--- src/rtl/led_anim_pkg.sv ---
// Shared definitions for the LED animation block: mode encodings, the
// button classifier state enum and the short-press mode step.
package led_anim_pkg;

   localparam int unsigned MODE_W = 2;

   localparam logic [MODE_W-1:0] MODE_SHIFT  = 2'd0;
   localparam logic [MODE_W-1:0] MODE_FILL   = 2'd1;
   localparam logic [MODE_W-1:0] MODE_BREATH = 2'd2;
   localparam logic [MODE_W-1:0] MODE_OFF    = 2'd3;

   typedef enum logic [1:0] {
      ST_IDLE      = 2'd0,
      ST_HELD      = 2'd1,
      ST_LONG_HELD = 2'd2
   } btn_state_e;

   // Mode reached by a short press: OFF restarts at 0, last mode wraps to 0.
   function automatic logic [MODE_W-1:0] next_short_mode(
      input logic [MODE_W-1:0] cur,
      input int unsigned       num_modes
   );
      if (cur == MODE_OFF || cur == MODE_W'(num_modes - 1)) begin
         return MODE_SHIFT;
      end
      return cur + MODE_W'(1);
   endfunction

endpackage

--- src/rtl/mode_button_ctrl_if.sv ---
// Button/mode bundle between the LED top (master) and mode_button_ctrl (slave).
//   btn_n        : raw active-low button
//   mode         : current animation mode
//   mode_changed : one-cycle pulse on every mode update
//   long_press   : one-cycle pulse when a long press is recognised
//   btn_db       : debounced button level, 1 = pressed
interface mode_button_ctrl_if;
   import led_anim_pkg::*;

   logic              btn_n;
   logic [MODE_W-1:0] mode;
   logic              mode_changed;
   logic              long_press;
   logic              btn_db;

   modport master (
      output btn_n,
      input  mode, mode_changed, long_press, btn_db
   );

   modport slave (
      input  btn_n,
      output mode, mode_changed, long_press, btn_db
   );
endinterface

--- src/rtl/btn_debounce.sv ---
// Two-flop synchroniser plus stable-level debouncer for one active-low button.
//   clk, rst : clock, asynchronous active-high reset
//   btn_n    : raw button, asynchronous to clk, may bounce
//   btn_db   : debounced level, 1 = pressed
module btn_debounce #(
   parameter int unsigned DEBOUNCE_CYC = 20,
   parameter int unsigned CNT_W        = 8
) (
   input  logic clk,
   input  logic rst,
   input  logic btn_n,
   output logic btn_db
);

   localparam logic [CNT_W-1:0] DB_LAST = CNT_W'(DEBOUNCE_CYC - 1);

   logic [1:0]       sync_q;
   logic [CNT_W-1:0] db_cnt_q;
   logic             btn_s_c;

   // Synchroniser resets to "released" so a held button reads as a new press.
   always_ff @(posedge clk or posedge rst) begin
      if (rst) begin
         sync_q <= 2'b11;
      end else begin
         sync_q <= {sync_q[0], btn_n};
      end
   end

   assign btn_s_c = ~sync_q[1];

   // Accept a new level only after DEBOUNCE_CYC consecutive differing samples.
   always_ff @(posedge clk or posedge rst) begin
      if (rst) begin
         db_cnt_q <= '0;
         btn_db   <= 1'b0;
      end else if (btn_s_c == btn_db) begin
         db_cnt_q <= '0;
      end else if (db_cnt_q == DB_LAST) begin
         db_cnt_q <= '0;
         btn_db   <= btn_s_c;
      end else begin
         db_cnt_q <= db_cnt_q + CNT_W'(1);
      end
   end

endmodule

--- src/rtl/mode_button_ctrl.sv ---
// Classifies debounced button presses into short/long and maintains the
// 2-bit animation mode for the LED top.
//   clk, rst : clock, asynchronous active-high reset
//   bus      : slave side of mode_button_ctrl_if (btn_n in; mode,
//              mode_changed, long_press, btn_db out)
module mode_button_ctrl
   import led_anim_pkg::*;
#(
   parameter int unsigned DEBOUNCE_CYC = 20,
   parameter int unsigned LONG_CYC     = 200,
   parameter int unsigned NUM_MODES    = 3,
   parameter int unsigned CNT_W        = 8
) (
   input  logic               clk,
   input  logic               rst,
   mode_button_ctrl_if.slave  bus
);

   localparam logic [CNT_W-1:0] HOLD_LAST = CNT_W'(LONG_CYC - 1);

   btn_state_e        state_q, state_d;
   logic [CNT_W-1:0]  hold_cnt_q, hold_cnt_d;
   logic [MODE_W-1:0] mode_d;
   logic              mode_changed_d;
   logic              long_press_d;
   logic              long_hit_c;
   logic              short_hit_c;

   btn_debounce #(
      .DEBOUNCE_CYC (DEBOUNCE_CYC),
      .CNT_W        (CNT_W)
   ) u_debounce (
      .clk    (clk),
      .rst    (rst),
      .btn_n  (bus.btn_n),
      .btn_db (bus.btn_db)
   );

   // Long press wins when release coincides with the last hold cycle.
   assign long_hit_c  = (state_q == ST_HELD) && bus.btn_db && (hold_cnt_q == HOLD_LAST);
   assign short_hit_c = (state_q == ST_HELD) && !bus.btn_db;

   // State register
   always_ff @(posedge clk or posedge rst) begin
      if (rst) begin
         state_q    <= ST_IDLE;
         hold_cnt_q <= '0;
      end else begin
         state_q    <= state_d;
         hold_cnt_q <= hold_cnt_d;
      end
   end

   // Next-state logic
   always_comb begin
      state_d    = state_q;
      hold_cnt_d = hold_cnt_q;
      case (state_q)
         ST_IDLE: begin
            if (bus.btn_db) begin
               state_d    = ST_HELD;
               hold_cnt_d = '0;
            end
         end
         ST_HELD: begin
            if (hold_cnt_q != '1) begin
               hold_cnt_d = hold_cnt_q + CNT_W'(1);
            end
            if (long_hit_c) begin
               state_d = ST_LONG_HELD;
            end else if (short_hit_c) begin
               state_d = ST_IDLE;
            end
         end
         ST_LONG_HELD: begin
            if (!bus.btn_db) begin
               state_d = ST_IDLE;
            end
         end
         default: state_d = ST_IDLE;
      endcase
   end

   // Output logic: next mode and pulses, registered below
   always_comb begin
      mode_d         = bus.mode;
      mode_changed_d = 1'b0;
      long_press_d   = 1'b0;
      if (long_hit_c) begin
         mode_d         = MODE_OFF;
         mode_changed_d = 1'b1;
         long_press_d   = 1'b1;
      end else if (short_hit_c) begin
         mode_d         = next_short_mode(bus.mode, NUM_MODES);
         mode_changed_d = 1'b1;
      end
   end

   // Output registers
   always_ff @(posedge clk or posedge rst) begin
      if (rst) begin
         bus.mode         <= MODE_SHIFT;
         bus.mode_changed <= 1'b0;
         bus.long_press   <= 1'b0;
      end else begin
         bus.mode         <= mode_d;
         bus.mode_changed <= mode_changed_d;
         bus.long_press   <= long_press_d;
      end
   end

endmodule

--- src/flat_wrapper.sv ---
// flat-port wrapper written by rule: the top's interface ports become plain ports
module mode_button_ctrl_flat import led_anim_pkg::*;
#(
   parameter int unsigned DEBOUNCE_CYC = 20,
   parameter int unsigned LONG_CYC     = 200,
   parameter int unsigned NUM_MODES    = 3,
   parameter int unsigned CNT_W        = 8
)
  (clk, rst, bus_btn_n, bus_mode, bus_mode_changed, bus_long_press, bus_btn_db);
  mode_button_ctrl_if bus_i ();
  input  logic clk;
  input  logic rst;
  input wire logic [$bits(bus_i.btn_n)-1:0] bus_btn_n;
  output wire logic [$bits(bus_i.mode)-1:0] bus_mode;
  output wire logic [$bits(bus_i.mode_changed)-1:0] bus_mode_changed;
  output wire logic [$bits(bus_i.long_press)-1:0] bus_long_press;
  output wire logic [$bits(bus_i.btn_db)-1:0] bus_btn_db;
  assign bus_i.btn_n = bus_btn_n;
  assign bus_mode = bus_i.mode;
  assign bus_mode_changed = bus_i.mode_changed;
  assign bus_long_press = bus_i.long_press;
  assign bus_btn_db = bus_i.btn_db;
  mode_button_ctrl #(.DEBOUNCE_CYC(DEBOUNCE_CYC), .LONG_CYC(LONG_CYC), .NUM_MODES(NUM_MODES), .CNT_W(CNT_W)) u_core (.clk(clk), .rst(rst), .bus(bus_i));
endmodule
--- config.mk ---
export PLATFORM = asap7
export DESIGN_NAME = mode_button_ctrl_flat
export DESIGN_NICKNAME = d
export VERILOG_FILES = /design/src/rtl/led_anim_pkg.sv /design/src/rtl/mode_button_ctrl_if.sv /design/src/rtl/btn_debounce.sv /design/src/rtl/mode_button_ctrl.sv /design/src/flat_wrapper.sv
export SDC_FILE = /design/constraint.sdc
export NUM_CORES = 1
export LEC_CHECK = 0
export BUFFER_PORTS_ARGS = -buffer_cell BUFx2_ASAP7_75t_R
export CELL_PAD_IN_SITES_DETAIL_PLACEMENT = 0
export CELL_PAD_IN_SITES_GLOBAL_PLACEMENT = 1
export CORE_MARGIN = 1.5
export CORE_UTILIZATION = 35
export CORNER = TC
export CTS_CLUSTER_SIZE = 25
export DETAILED_ROUTE_END_ITERATION = 8
export GPL_TIMING_DRIVEN = 0
export PLACE_DENSITY_LB_ADDON = 0.1
export SLEW_MARGIN = 20
export SYNTH_ARGS = -nofsm -noshare
export SYNTH_HDL_FRONTEND = slang
export SYNTH_HIERARCHICAL = 1
export SYNTH_MINIMUM_KEEP_SIZE = 0
export SYNTH_SLANG_ARGS = --single-unit
--- constraint.sdc ---
# times in ps, capacitances in fF
create_clock -name clk -period 240 [get_ports clk]
set_clock_uncertainty 20 [all_clocks]
set_input_delay 60 -clock clk [delete_from_list [all_inputs] [get_ports clk]]
set_output_delay 60 -clock clk [all_outputs]
set_load 1 [all_outputs]
=== Word-level counts from Yosys, hierarchy flattened ===
Index checks and enable logic that the tools add are counted.

* Bits of input ports: 3
* Output and inout port bits: 5
* Logic and storage cells: 56
* Flip-flop bits (word level): 25

* Multiplexer cells: 20
* Reductions and logical operators: 11
* Add/subtract/negate cells: 3
* Equal/unequal tests: 12
* Bitwise logic cells: 2

{| class="wikitable"
|+ Operators by type and width
! operator !! number
|-
| two-way mux 8 bit || 4
|-
| adder 8 x 1 -> 8 bit (second input constant) || 2
|-
| two-way mux 2 bit || 8
|-
| one-hot mux 8 bit (2 select lines) || 1
|-
| == test 8 x 5 -> 1 bit (second input constant) || 1
|-
| == test 8 bit (second input constant) || 1
|-
| != test 8 bit (second input constant) || 1
|-
| == test 2 bit (second input constant) || 3
|-
| two-way mux 1 bit || 6
|-
| != test 2 bit (second input constant) || 3
|-
| one-hot mux 2 bit (3 select lines) || 1
|-
| AND reduction 3 bit || 2
|-
| nonzero test 2 bit || 2
|-
| logical AND 1 bit || 3
|-
| != test 3 x 1 -> 1 bit (second input constant) || 1
|-
| adder 2 x 1 -> 2 bit (second input constant) || 1
|-
| == test 2 x 1 -> 1 bit (second input constant) || 1
|-
| zero test 2 bit || 1
|-
| NOT 1 bit || 2
|-
| AND reduction 2 bit || 1
|-
| == test 1 bit || 1
|-
| zero test 1 bit || 1
|-
| logical OR 1 bit || 1
|}

=== Longest topological paths before layout ===
Gate-level depths: netlist (run 1).

* Depth in word-level cells: 8
* Depth in mapped cells: 6
* Depth with buffers taken out: 5

=== Hierarchy ===
The synthesis (run 1) kept the hierarchy.

{| class="wikitable"
|+ Modules (own cells, without submodules)
! module !! cells each !! area each (um^2) !! instances !! seq. area each (um^2)
|-
| mode_button_ctrl || 90 || 12.408 || 1 || 5.307
|-
| btn_debounce || 49 || 7.742 || 1 || 4.170
|}

=== Least setup slack after synthesis (run 1) ===
OpenSTA, ideal clock, no wires.

* Path type: reg-to-reg
* Start: reg u_core.u_debounce.btn_db
* End: reg u_core.hold_cnt_q[7]
* Cell stages (with the launch flop): 7
* Required time: 194.9 ps
* Arrival: 215.5 ps
* Clock period less this slack: 260.6 ps
* Buffers on the path: 1
* Setup slack: -20.6 ps
* Setup time: 25.1 ps
* Path through: DFFASRHQNx1 > INVx1 > BUFx2 > INVx1 > AO21x1 > OR4x1 > AOI21x1

* Longest elaborated chain between the ends: 2

{| class="wikitable"
|+ RTL lines
! item !! line !! text
|-
| start: declaration || btn_debounce.sv:12 || <nowiki>output logic btn_db</nowiki>
|-
| start signal: assignment || btn_debounce.sv:41 || <nowiki>btn_db <= btn_s_c;</nowiki>
|-
| != test 2 bit (no source line) || -- ||
|-
| AND reduction 3 bit (no source line) || -- ||
|-
| end signal: assignment || mode_button_ctrl.sv:50 || <nowiki>hold_cnt_q <= hold_cnt_d;</nowiki>
|-
| end: declaration || mode_button_ctrl.sv:22 || <nowiki>logic [CNT_W-1:0] hold_cnt_q, hold_cnt_d;</nowiki>
|}

No other way between the ends.
A chain may end at the register's enable or synchronous reset.

=== Worst setup path after layout (run 1) ===
* Start: reg u_core.hold_cnt_q[5]
* End: reg u_core.hold_cnt_q[4]

* Longest elaborated chain between the ends: 3

{| class="wikitable"
|+ RTL lines
! item !! line !! text
|-
| != test 8 bit || mode_button_ctrl.sv:66 || <nowiki>if (hold_cnt_q != '1) begin</nowiki>
|-
| != test 2 bit (no source line) || -- ||
|-
| AND reduction 3 bit (no source line) || -- ||
|}

No other way between the ends.

==> results_dict.tcl, run 1 <==
set metrics [dict create \
    synth_area_um2 20.2 \
    timing.rr.start "u_core/hold_cnt_q[5]" \
    drive_gt1_share_pct 39.8 \
    dr.pass1.iters 4 \
    cts-root-buf "BUFx2" \
    row_count 27 \
    r2r_slack_ps -4 \
    rsz0062_at_grt "true" \
    clk_latency_ps 50 \
    outcome "finished, violations left" \
    synth_seq_area_share_pct 47.0 \
    place.gp.congestion 0.507 \
    route.detailed.drc 0 \
    regArea_um2 9.48 \
    slowest_delay_ps 73 \
    grt_pass1_vias 1285 \
    crit_slowest_cell "DFFASRHQNx1" \
    die_w_um 10.6 \
    worstPathRequired_ps 259 \
    max-slew-margin-rel_pct 61.2 \
    dp_hpwl_um 252 \
    dr_wl_m3_um 168 \
    endpoint_kind "flop" \
    critPathTopFamily "simple AND/OR/NAND/NOR gates" \
    port_buffers 7 \
    critPathMaxFanout 3 \
    synth_seq_cells 25 \
    clk_pin_slew_ps 42 \
    avgSynthCellArea_um2 0.145 \
    antennaDiodeCount 0 \
    critPathLaunchType "flop" \
    p_per_area_nw_per_um2 5360 \
    route.detailed.wl_per_inst_um 1.47 \
    critPathCapture "u_core/hold_cnt_q[4]" \
    final_common_cell "BUFx3" \
    instances_no_fill 255 \
    max_freq_mhz 4100 \
    grtUsageTotal_pct 4.07 \
    tritoncts "built" \
    drv_slew 0 \
    overflow 0 \
    whs_ps 4.01 \
    leakage_nw 24.1 \
    htreeDepth 1 \
    synth_top_area_share_pct 47.0 \
    dr_wl_m4_um 23 \
    viasPerCell 5.84 \
    async_flop_share_pct 100 \
    grt_max_degree 15 \
    fin_crit_sh_pct 102 \
    multi_input_area_um2 9.33 \
    final.fill_count 298 \
    worst_slack_ps -4.05 \
    start_util_pct 36.6 \
    layout_common_cells "27 x BUFx3, 25 x DFFASRHQNx1, 25 x TIEHIx1" \
    core_area_um2 55.1 \
    finalNetCount 205 \
    ant_nets 0 \
    ys_types 33 \
    worstMarginPinSlew_ps 124 \
    critPathKind "reg -> reg" \
    syn_to_final_growth_pct 32.1 \
    path_cells "OR3x1 -> OR5x1 -> NAND2x1 -> OA211x2" \
    peakVddDrop_v 0.00174 \
    die_h_um 10.6 \
    io_pins 8 \
    fin_util_pct 48.3 \
    die_area_um2 112 \
    yosys_most_used_dff "DFFASRHQNx1" \
    grt_pass1_wl_um 598 \
    yosys.area.top_type "DFFASRHQNx1" \
    drv_cap 0 \
    drt-m2-wl_um 178 \
    numCtsBuffers 3 \
    violations "setup timing" \
    cts_max_path_buffers 2 \
    min_period_ps 244 \
    worst_ep_arrival_time_ps 263 \
    syn_inst 139 \
    setup_violations 6 \
    path_depth 4 \
    cts_sinks 25 \
    ys_warn_count 34 \
    hp-class "in -> async" \
    worst_r2r_endpoint "u_core/hold_cnt_q[4]" \
    routed_wl_um 375 \
    crit_start "u_core/hold_cnt_q[5]" \
    synthTopCellsByArea "DFFASRHQNx1 47%, INVx1 4.1%, AND3x1 3.9%" \
    place_inst 223 \
    hold_violations 0 \
    drtIter0Drc 27 \
    vias 1490 \
    path_buf_inv 0 \
    reg2reg_depth 4 \
]
==> worst min-delay path by stage <==
| stage | endpoint |
|---|---|
| 6_report | u_core/u_debounce/db_cnt_q[5] |
| 5_1_grt | u_core/u_debounce/db_cnt_q[6] |
| 4_1_cts | u_core/u_debounce/db_cnt_q[6] |
| 3_5_place_dp | u_core/u_debounce/sync_q[1] |
| 3_3_place_gp | u_core/u_debounce/sync_q[1] |
| 2_1_floorplan | u_core/u_debounce/sync_q[1] |
==> where the power goes <==
group	total [W]	leakage [nW]	internal (W)	switching, W
sequential	0.0000736	3.63	0.0000718	0.00000182
combinational	0.0000152	20.2	0.00000620	0.00000898
clock	0.0000540	0.273	0.0000171	0.0000369
total	0.000143	24.1	0.0000951	0.0000477
==> cell families after synthesis <==
group	count (synthesis)	synth area share [%]
compound gates	27	16.6
xor+xnor	2	1.59
buf+inv	27	7.53
flops	25	47.0
other cells	2	0.434
simple gates	56	26.8
==> routing by layer <==
metal | up-vias | global-route usage, % | share of wire (%)
M1 | 572 | - | -
M2 | 854 | 10.5 | 47
M3 | 59 | 7.17 | 45
M4 | 5 | 1.15 | 6.1
M5 | 0 | 1.01 | 1.3
M6 | 0 | 0 | 0
M7 | - | 0 | 0
==> registers in the layout, summed over array words and instances, names as in the netlist <==
register	cells
u_core/u_debounce/sync_q	2
u_core/bus.mode_changed	1
u_core/state_q	2
u_core/u_debounce/btn_db	1
u_core/hold_cnt_q	8
u_core/bus.long_press	1
u_core/u_debounce/db_cnt_q	8
u_core/bus.mode	2
==> synth_stat cells (2+ instances only) <==
library cell	n
OR3x1	7
AND4x2	2
OA21x2	5
OR4x1	3
NOR2x1	7
OR5x1	4
AND4x1	3
NAND2x1	8
OR2x2	4
OA211x2	6
OR2x4	2
DFFASRHQNx1	25
AO31x2	2
AND2x2	3
AO21x1	5
BUFx2	2
AOI21x1	3
INVx1	19
BUFx3	3
AND3x1	9
OAI21x1	4
TIEHIx1	2
==> per-stage QoR <==
step / setup slack, ps / area, µm² / setup TNS (ps) / power (W)
2_1_floorplan: -10.5 / 21.3 / -24.5 / 0.0000869
3_3_place_gp: -23.3 / 23.3 / -122 / 0.0000886
3_5_place_dp: -23.8 / 23.3 / -126 / 0.0000888
4_1_cts: -6.76 / 25.9 / -13.8 / 0.000143
5_1_grt: -9.75 / 26.6 / -54.7 / 0.000148
6_report: -4.05 / 26.6 / -11.1 / 0.000143
==> layout make-up <==
type / instances / area share (%)
flip-flops and latches: 25 / 35.6
multi-input cells: 85 / 35.0
repair buffers: 36 / 11.8
well taps: 54 / 5.91
tie cells: 25 / 4.11
inverters: 21 / 4.00
plain buffers: 5 / 2.46
clock buffers: 4 / 1.10
==> timing repair <==
item	4_1_cts	5_1_grt
setup buffers	21	6
endpoints found under the setup margin	18	16
hold buffers	2	0
pin swaps	8	3
endpoints found under the hold margin	1	0
resized for setup	9	5
Power figures use the tool's default switching activity.
==> run 2: changes to the inputs <==
Settings changed: ABC_AREA from default to 1.
==> run 2 against run 1 <==
  * The flow now finishes without violations
  * Largest cell class is now multi-input gates
  * Power increased by 3.0%
  * Sequential share of layout area is 0.72 points higher
  * Sequential cell count stayed put
  * Final area down 2.0%
  * First-iteration DRC count shrank 48%
==> results_dict.tcl, run 2 <==
set metrics [dict create \
    outcome "complete, no violations" \
    die_w_um 10.7 \
    r2r_slack_ps 3 \
    htreeDepth 1 \
    synthTopCellsByCount "25 x DFFASRHQNx1, 21 x INVx1, 19 x NAND2x1" \
    antennaDiodeCount 0 \
    die_area_um2 115 \
    cts_sinks 25 \
    async_flop_share_pct 100 \
    port_buffers 7 \
    ys_warn_count 34 \
    viasPerCell 5.01 \
    synth_area_um2 20.8 \
    grtUsageTotal_pct 3.70 \
    p_per_area_nw_per_um2 5630 \
    finalNetCount 199 \
    core_area_um2 58.0 \
    ys_types 24 \
    rsz0062_at_grt "true" \
    overflow 0 \
    max-slew-margin-rel_pct 61.5 \
    clk_latency_ps 50 \
    grt_pass1_wl_um 544 \
    yosys_most_used_dff "DFFASRHQNx1" \
    reg2reg_depth 7 \
    io_pins 8 \
    grt_pass1_vias 1204 \
    timing.rr.start "u_core/u_debounce/btn_db" \
    routed_wl_um 317 \
    drive_gt1_share_pct 35.4 \
    cts_max_path_buffers 2 \
    dr.pass1.iters 2 \
    place.gp.congestion 0.482 \
    die_h_um 10.7 \
    row_count 28 \
    avgSynthCellArea_um2 0.148 \
    worstMarginPinSlew_ps 123 \
    worstPathRequired_ps 160 \
    final.fill_count 291 \
    worst_ep_arrival_time_ps 158 \
    ant_nets 0 \
    tritoncts "built" \
    dp_hpwl_um 241 \
    critPathLaunchType "flop" \
    route.detailed.drc 0 \
    max_freq_mhz 4200 \
    numCtsBuffers 3 \
    drtIter0Drc 14 \
    critPathKind "reg -> out" \
    grt_max_degree 15 \
    min_period_ps 238 \
    setup_violations 0 \
    leakage_nw 20.7 \
    critPathCapture "bus_btn_db" \
    worst_r2r_endpoint "u_core/hold_cnt_q[3]" \
    drv_slew 0 \
    drv_cap 0 \
    hold_violations 0 \
    yosys.area.top_type "DFFASRHQNx1" \
    instances_no_fill 251 \
    start_util_pct 35.9 \
    vias 1258 \
    endpoint_kind "primary output" \
    cts-root-buf "BUFx2" \
    synth_seq_cells 25 \
    syn_inst 141 \
    place_inst 227 \
    layout_common_cells "25 x DFFASRHQNx1, 25 x TIEHIx1, 20 x BUFx3" \
    synth_most_common_cell "DFFASRHQNx1" \
    fin_crit_sh_pct 99.3 \
    synthTopCellsByArea "DFFASRHQNx1 46%, NAND2x1 8.0%, NOR2x2 5.6%" \
    hp-class "in -> async" \
    clk_pin_slew_ps 42 \
    critPathMaxFanout 3 \
    route.detailed.wl_per_inst_um 1.26 \
    synth_top_area_share_pct 45.6 \
    peakVddDrop_v 0.00176 \
    syn_to_final_growth_pct 25.4 \
    synth_seq_area_share_pct 45.6 \
    reg_top3 "u_core/hold_cnt_q: 8 flops, u_core/u_debounce/db_cnt_q: 8 flops" \
    crit_start "u_core/u_debounce/btn_db" \
    fin_util_pct 45.0 \
]
==> run 2: critical path: stages (launching register included) <==
cell	delay [ps]
DFFASRHQNx1	72
INVx2	17
BUFx3	20
==> run 2: per-stage QoR <==
| step | setup WS, ps | power, W | hold WS [ps] | TNS, ps | cell area, µm² |
|---|---|---|---|---|---|
| floorplan | -0.0572 | 0.0000912 | 26.6 | -0.0572 | 21.8 |
| detailed placement | -19.7 | 0.0000935 | 28.5 | -23.4 | 24.0 |
| global route | -6.08 | 0.000153 | 5.20 | -42.2 | 26.1 |
| global placement | -16.0 | 0.0000933 | 28.0 | -17.4 | 24.0 |
| finish | 1.73 | 0.000147 | 4.35 | 0 | 26.1 |
| CTS | -9.28 | 0.000147 | 4.93 | -9.28 | 25.0 |
==> run 2: kinds of logic after synthesis <==
group | after synthesis | share of synthesized area, %
AOI/OAI and AO/OA | 24 | 13.5
xor gates and xnor gates | 8 | 6.24
buffers and inverters | 27 | 6.31
DFF | 25 | 45.6
other | 2 | 0.420
and+or+nand+nor | 55 | 28.0
==> run 2: timing repair <==
item,4_1_cts,5_1_grt
pin swaps,1,5
setup buffers,6,12
gates resized for setup,2,2
endpoints found under the hold margin,1,0
hold buffers,2,0
setup endpoints to repair,10,12
==> run 2: where the power goes <==
| part | switching (W) | internal (W) | total, W |
|---|---|---|---|
| clock | 0.0000372 | 0.0000171 | 0.0000543 |
| combinational | 0.0000115 | 0.00000628 | 0.0000178 |
| sequential | 0.00000224 | 0.0000726 | 0.0000749 |
| total | 0.0000510 | 0.0000960 | 0.000147 |
==> run 2: per-layer routing <==
| metal | global-route usage, % | wire length, µm |
|---|---|---|
| M2 | 8.58 | 140 |
| M3 | 7.22 | 156 |
| M4 | 1.29 | 16 |
| M5 | 0.891 | 4 |
| M6 | 0 | 0 |
| M7 | 0 | 0 |
==> run 2: worst min-delay path by stage <==
stage                               endpoint  slack, ps  cells after the start
2_1_floorplan    u_core/u_debounce/sync_q[1]         27                      1
3_3_place_gp     u_core/u_debounce/sync_q[1]         28                      1
3_5_place_dp     u_core/u_debounce/sync_q[1]         29                      1
4_1_cts        u_core/u_debounce/db_cnt_q[7]          5                      2
5_1_grt        u_core/u_debounce/db_cnt_q[7]          5                      2
6_report       u_core/u_debounce/db_cnt_q[7]          4                      2
==> run 2: cell type report <==
type / instances / area (µm²) / area share (%)
multi-input cells: 87 / 9.93 / 38.0
flip-flops and latches: 25 / 9.48 / 36.3
repair buffers: 27 / 2.33 / 8.94
well taps: 56 / 1.63 / 6.26
inverters: 27 / 1.34 / 5.14
tie cells: 25 / 1.09 / 4.19
clock buffers: 4 / 0.292 / 1.12
==> run 3: changes to the inputs <==
Settings changed: CELL_PAD_IN_SITES_DETAIL_PLACEMENT 0 to 1.
==> run 3 against run 2 <==
  * Sequential share of layout area shrank 0.32 points
  * Power grew 9.5%
  * Core utilization grew 0.40 points
  * Critical path type unchanged
  * Largest power group unchanged
  * Highest routed layer unchanged
==> results_dict.tcl, run 3 (synthesis results as in run 2) <==
set metrics [dict create \
    dr.pass1.iters 2 \
    p_per_area_nw_per_um2 6120 \
    row_count 28 \
    critPathKind "reg -> out" \
    clk_pin_slew_ps 44 \
    max-slew-margin-rel_pct 60.4 \
    drive_gt1_share_pct 36.1 \
    die_w_um 10.7 \
    antennaDiodeCount 0 \
    dp_hpwl_um 263 \
    instances_no_fill 250 \
    reg2reg_depth 7 \
    die_area_um2 115 \
    routed_wl_um 343 \
    pre_cts_ws_ps -21.2 \
    worstPathRequired_ps 160 \
    clk_latency_ps 50 \
    critPathMaxFanout 2 \
    cts_sinks 25 \
    grt_max_degree 15 \
    numCtsBuffers 3 \
    grt_pass1_vias 1315 \
    place_area_um2 24.0 \
    clockPowerShare_pct 42.7 \
    grtUsageTotal_pct 4.05 \
    place.gp.congestion 0.482 \
    timing.rr.start "u_core/u_debounce/btn_db" \
    route.detailed.drc 0 \
    ant_nets 0 \
    combPwrFrac_pct 10.8 \
    port_buffers 7 \
    syn_to_final_growth_pct 26.6 \
    core_area_um2 58.0 \
    cts-root-buf "BUFx2" \
    endpoint_kind "primary output" \
    finalNetCount 198 \
    min_period_ps 238 \
    critPathLaunchType "flop" \
    p_sw_share_pct 32.3 \
    htreeDepth 1 \
    hp-class "in -> async" \
    worst_slack_ps 2.39 \
    worst_ep_arrival_time_ps 158 \
    reg_top3 "u_core/hold_cnt_q: 8 flops, u_core/u_debounce/db_cnt_q: 8 flops" \
    leakage_nw 21.3 \
    fin_total_pwr_w 0.000161 \
    vias 1265 \
    drv_cap 0 \
    layout_common_cells "25 x DFFASRHQNx1, 25 x TIEHIx1, 19 x NAND2x1" \
    max_freq_mhz 4210 \
    drv_slew 0 \
    hold_violations 0 \
    die_h_um 10.7 \
    cts_max_path_buffers 2 \
    viasPerCell 5.06 \
    fin_area_um2 26.3 \
    tns_ps 0 \
    setup_violations 0 \
    io_pins 8 \
    start_util_pct 35.9 \
    tritoncts "built" \
    crit_start "u_core/u_debounce/btn_db" \
    p_sw_w 0.0000520 \
    drtIter0Drc 18 \
    place_inst 227 \
    power_frac_seq_pct 46.5 \
    p_int_w 0.000109 \
    peakVddDrop_v 0.00213 \
    route.detailed.wl_per_inst_um 1.37 \
    outcome "complete, no violations" \
    grt_pass1_wl_um 596 \
    worstMarginPinSlew_ps 127 \
    overflow 0 \
    rsz0062_at_grt "true" \
    fin_crit_sh_pct 99.0 \
]
==> run 3: cell types whose count changed in the layout (fill, tap and decap cells not counted) <==
| cell | previous run | this run |
|---|---|---|
| BUFx10 | 0 | 1 |
| BUFx2 | 10 | 9 |
| BUFx3 | 20 | 17 |
| BUFx6f | 1 | 3 |
| INVx1 | 19 | 18 |
| INVx2 | 5 | 6 |
| NOR2x1 | 10 | 9 |
| NOR2x2 | 8 | 9 |
==> run 3: path summary, 6_finish.rpt <==
| kind | to | slack [ps] |
|---|---|---|
| worst max-delay path | bus_btn_db | 2 |
| worst min-delay path | u_core/u_debounce/db_cnt_q[7] | 4 |
| worst max register to register | u_core/hold_cnt_q[1] | 7 |
| worst min register to register | u_core/u_debounce/sync_q[1] | 27 |
| max in group asynchronous | u_core/u_debounce/sync_q[0] | 144 |
| min in group clk | u_core/u_debounce/sync_q[0] | 15 |
==> run 3: repair_timing <==
item | 4_1_cts | 5_1_grt
setup buffers | 10 | 7
resized for setup | 3 | 3
cloned | 0 | 0
hold buffers | 2 | 0
pin swaps | 1 | 2
setup endpoints to repair | 11 | 14
hold endpoints to repair | 1 | 0
==> run 3: cell type report <==
class,count,area (µm²)
fill,375,31.6
multi-input combinational,87,9.99
sequential,25,9.48
timing repair buffer,26,2.36
tap,56,1.63
inverter,27,1.36
tie,25,1.09
clock buffer,4,0.423
==> run 3: critical path: stages (launching register included) <==
cell,delay (ps)
DFFASRHQNx1,74
INVx2,14
BUFx3,19
==> run 3: metal layers <==
metal	wire length, µm	vias to the layer above	global-route usage (%)	part of all wire [%]
M1	-	510	-	-
M2	148	728	8.99	43
M3	176	22	8.42	51
M4	14	5	1.26	4.1
M5	3	0	0.891	0.87
M6	0	0	0	0
M7	0	-	0	0
==> run 3: metrics by stage <==
step | hold slack [ps] | utilization [%]
floorplan | 26.6 | -
global route | 3.19 | 45.4
global placement | 28.0 | 41.3
detailed placement | 29.1 | 41.3
CTS | 3.08 | 44.1
finish | 3.64 | 45.4
==> run 3: power groups by stage <==
stage	logic, W	registers (W)	clock network, W
finish	0.0000174	0.0000749	0.0000687
global route	0.0000186	0.0000751	0.0000732
detailed placement	0.0000155	0.0000780	0
floorplan	0.0000134	0.0000778	0
global placement	0.0000154	0.0000779	0
CTS	0.0000171	0.0000750	0.0000700
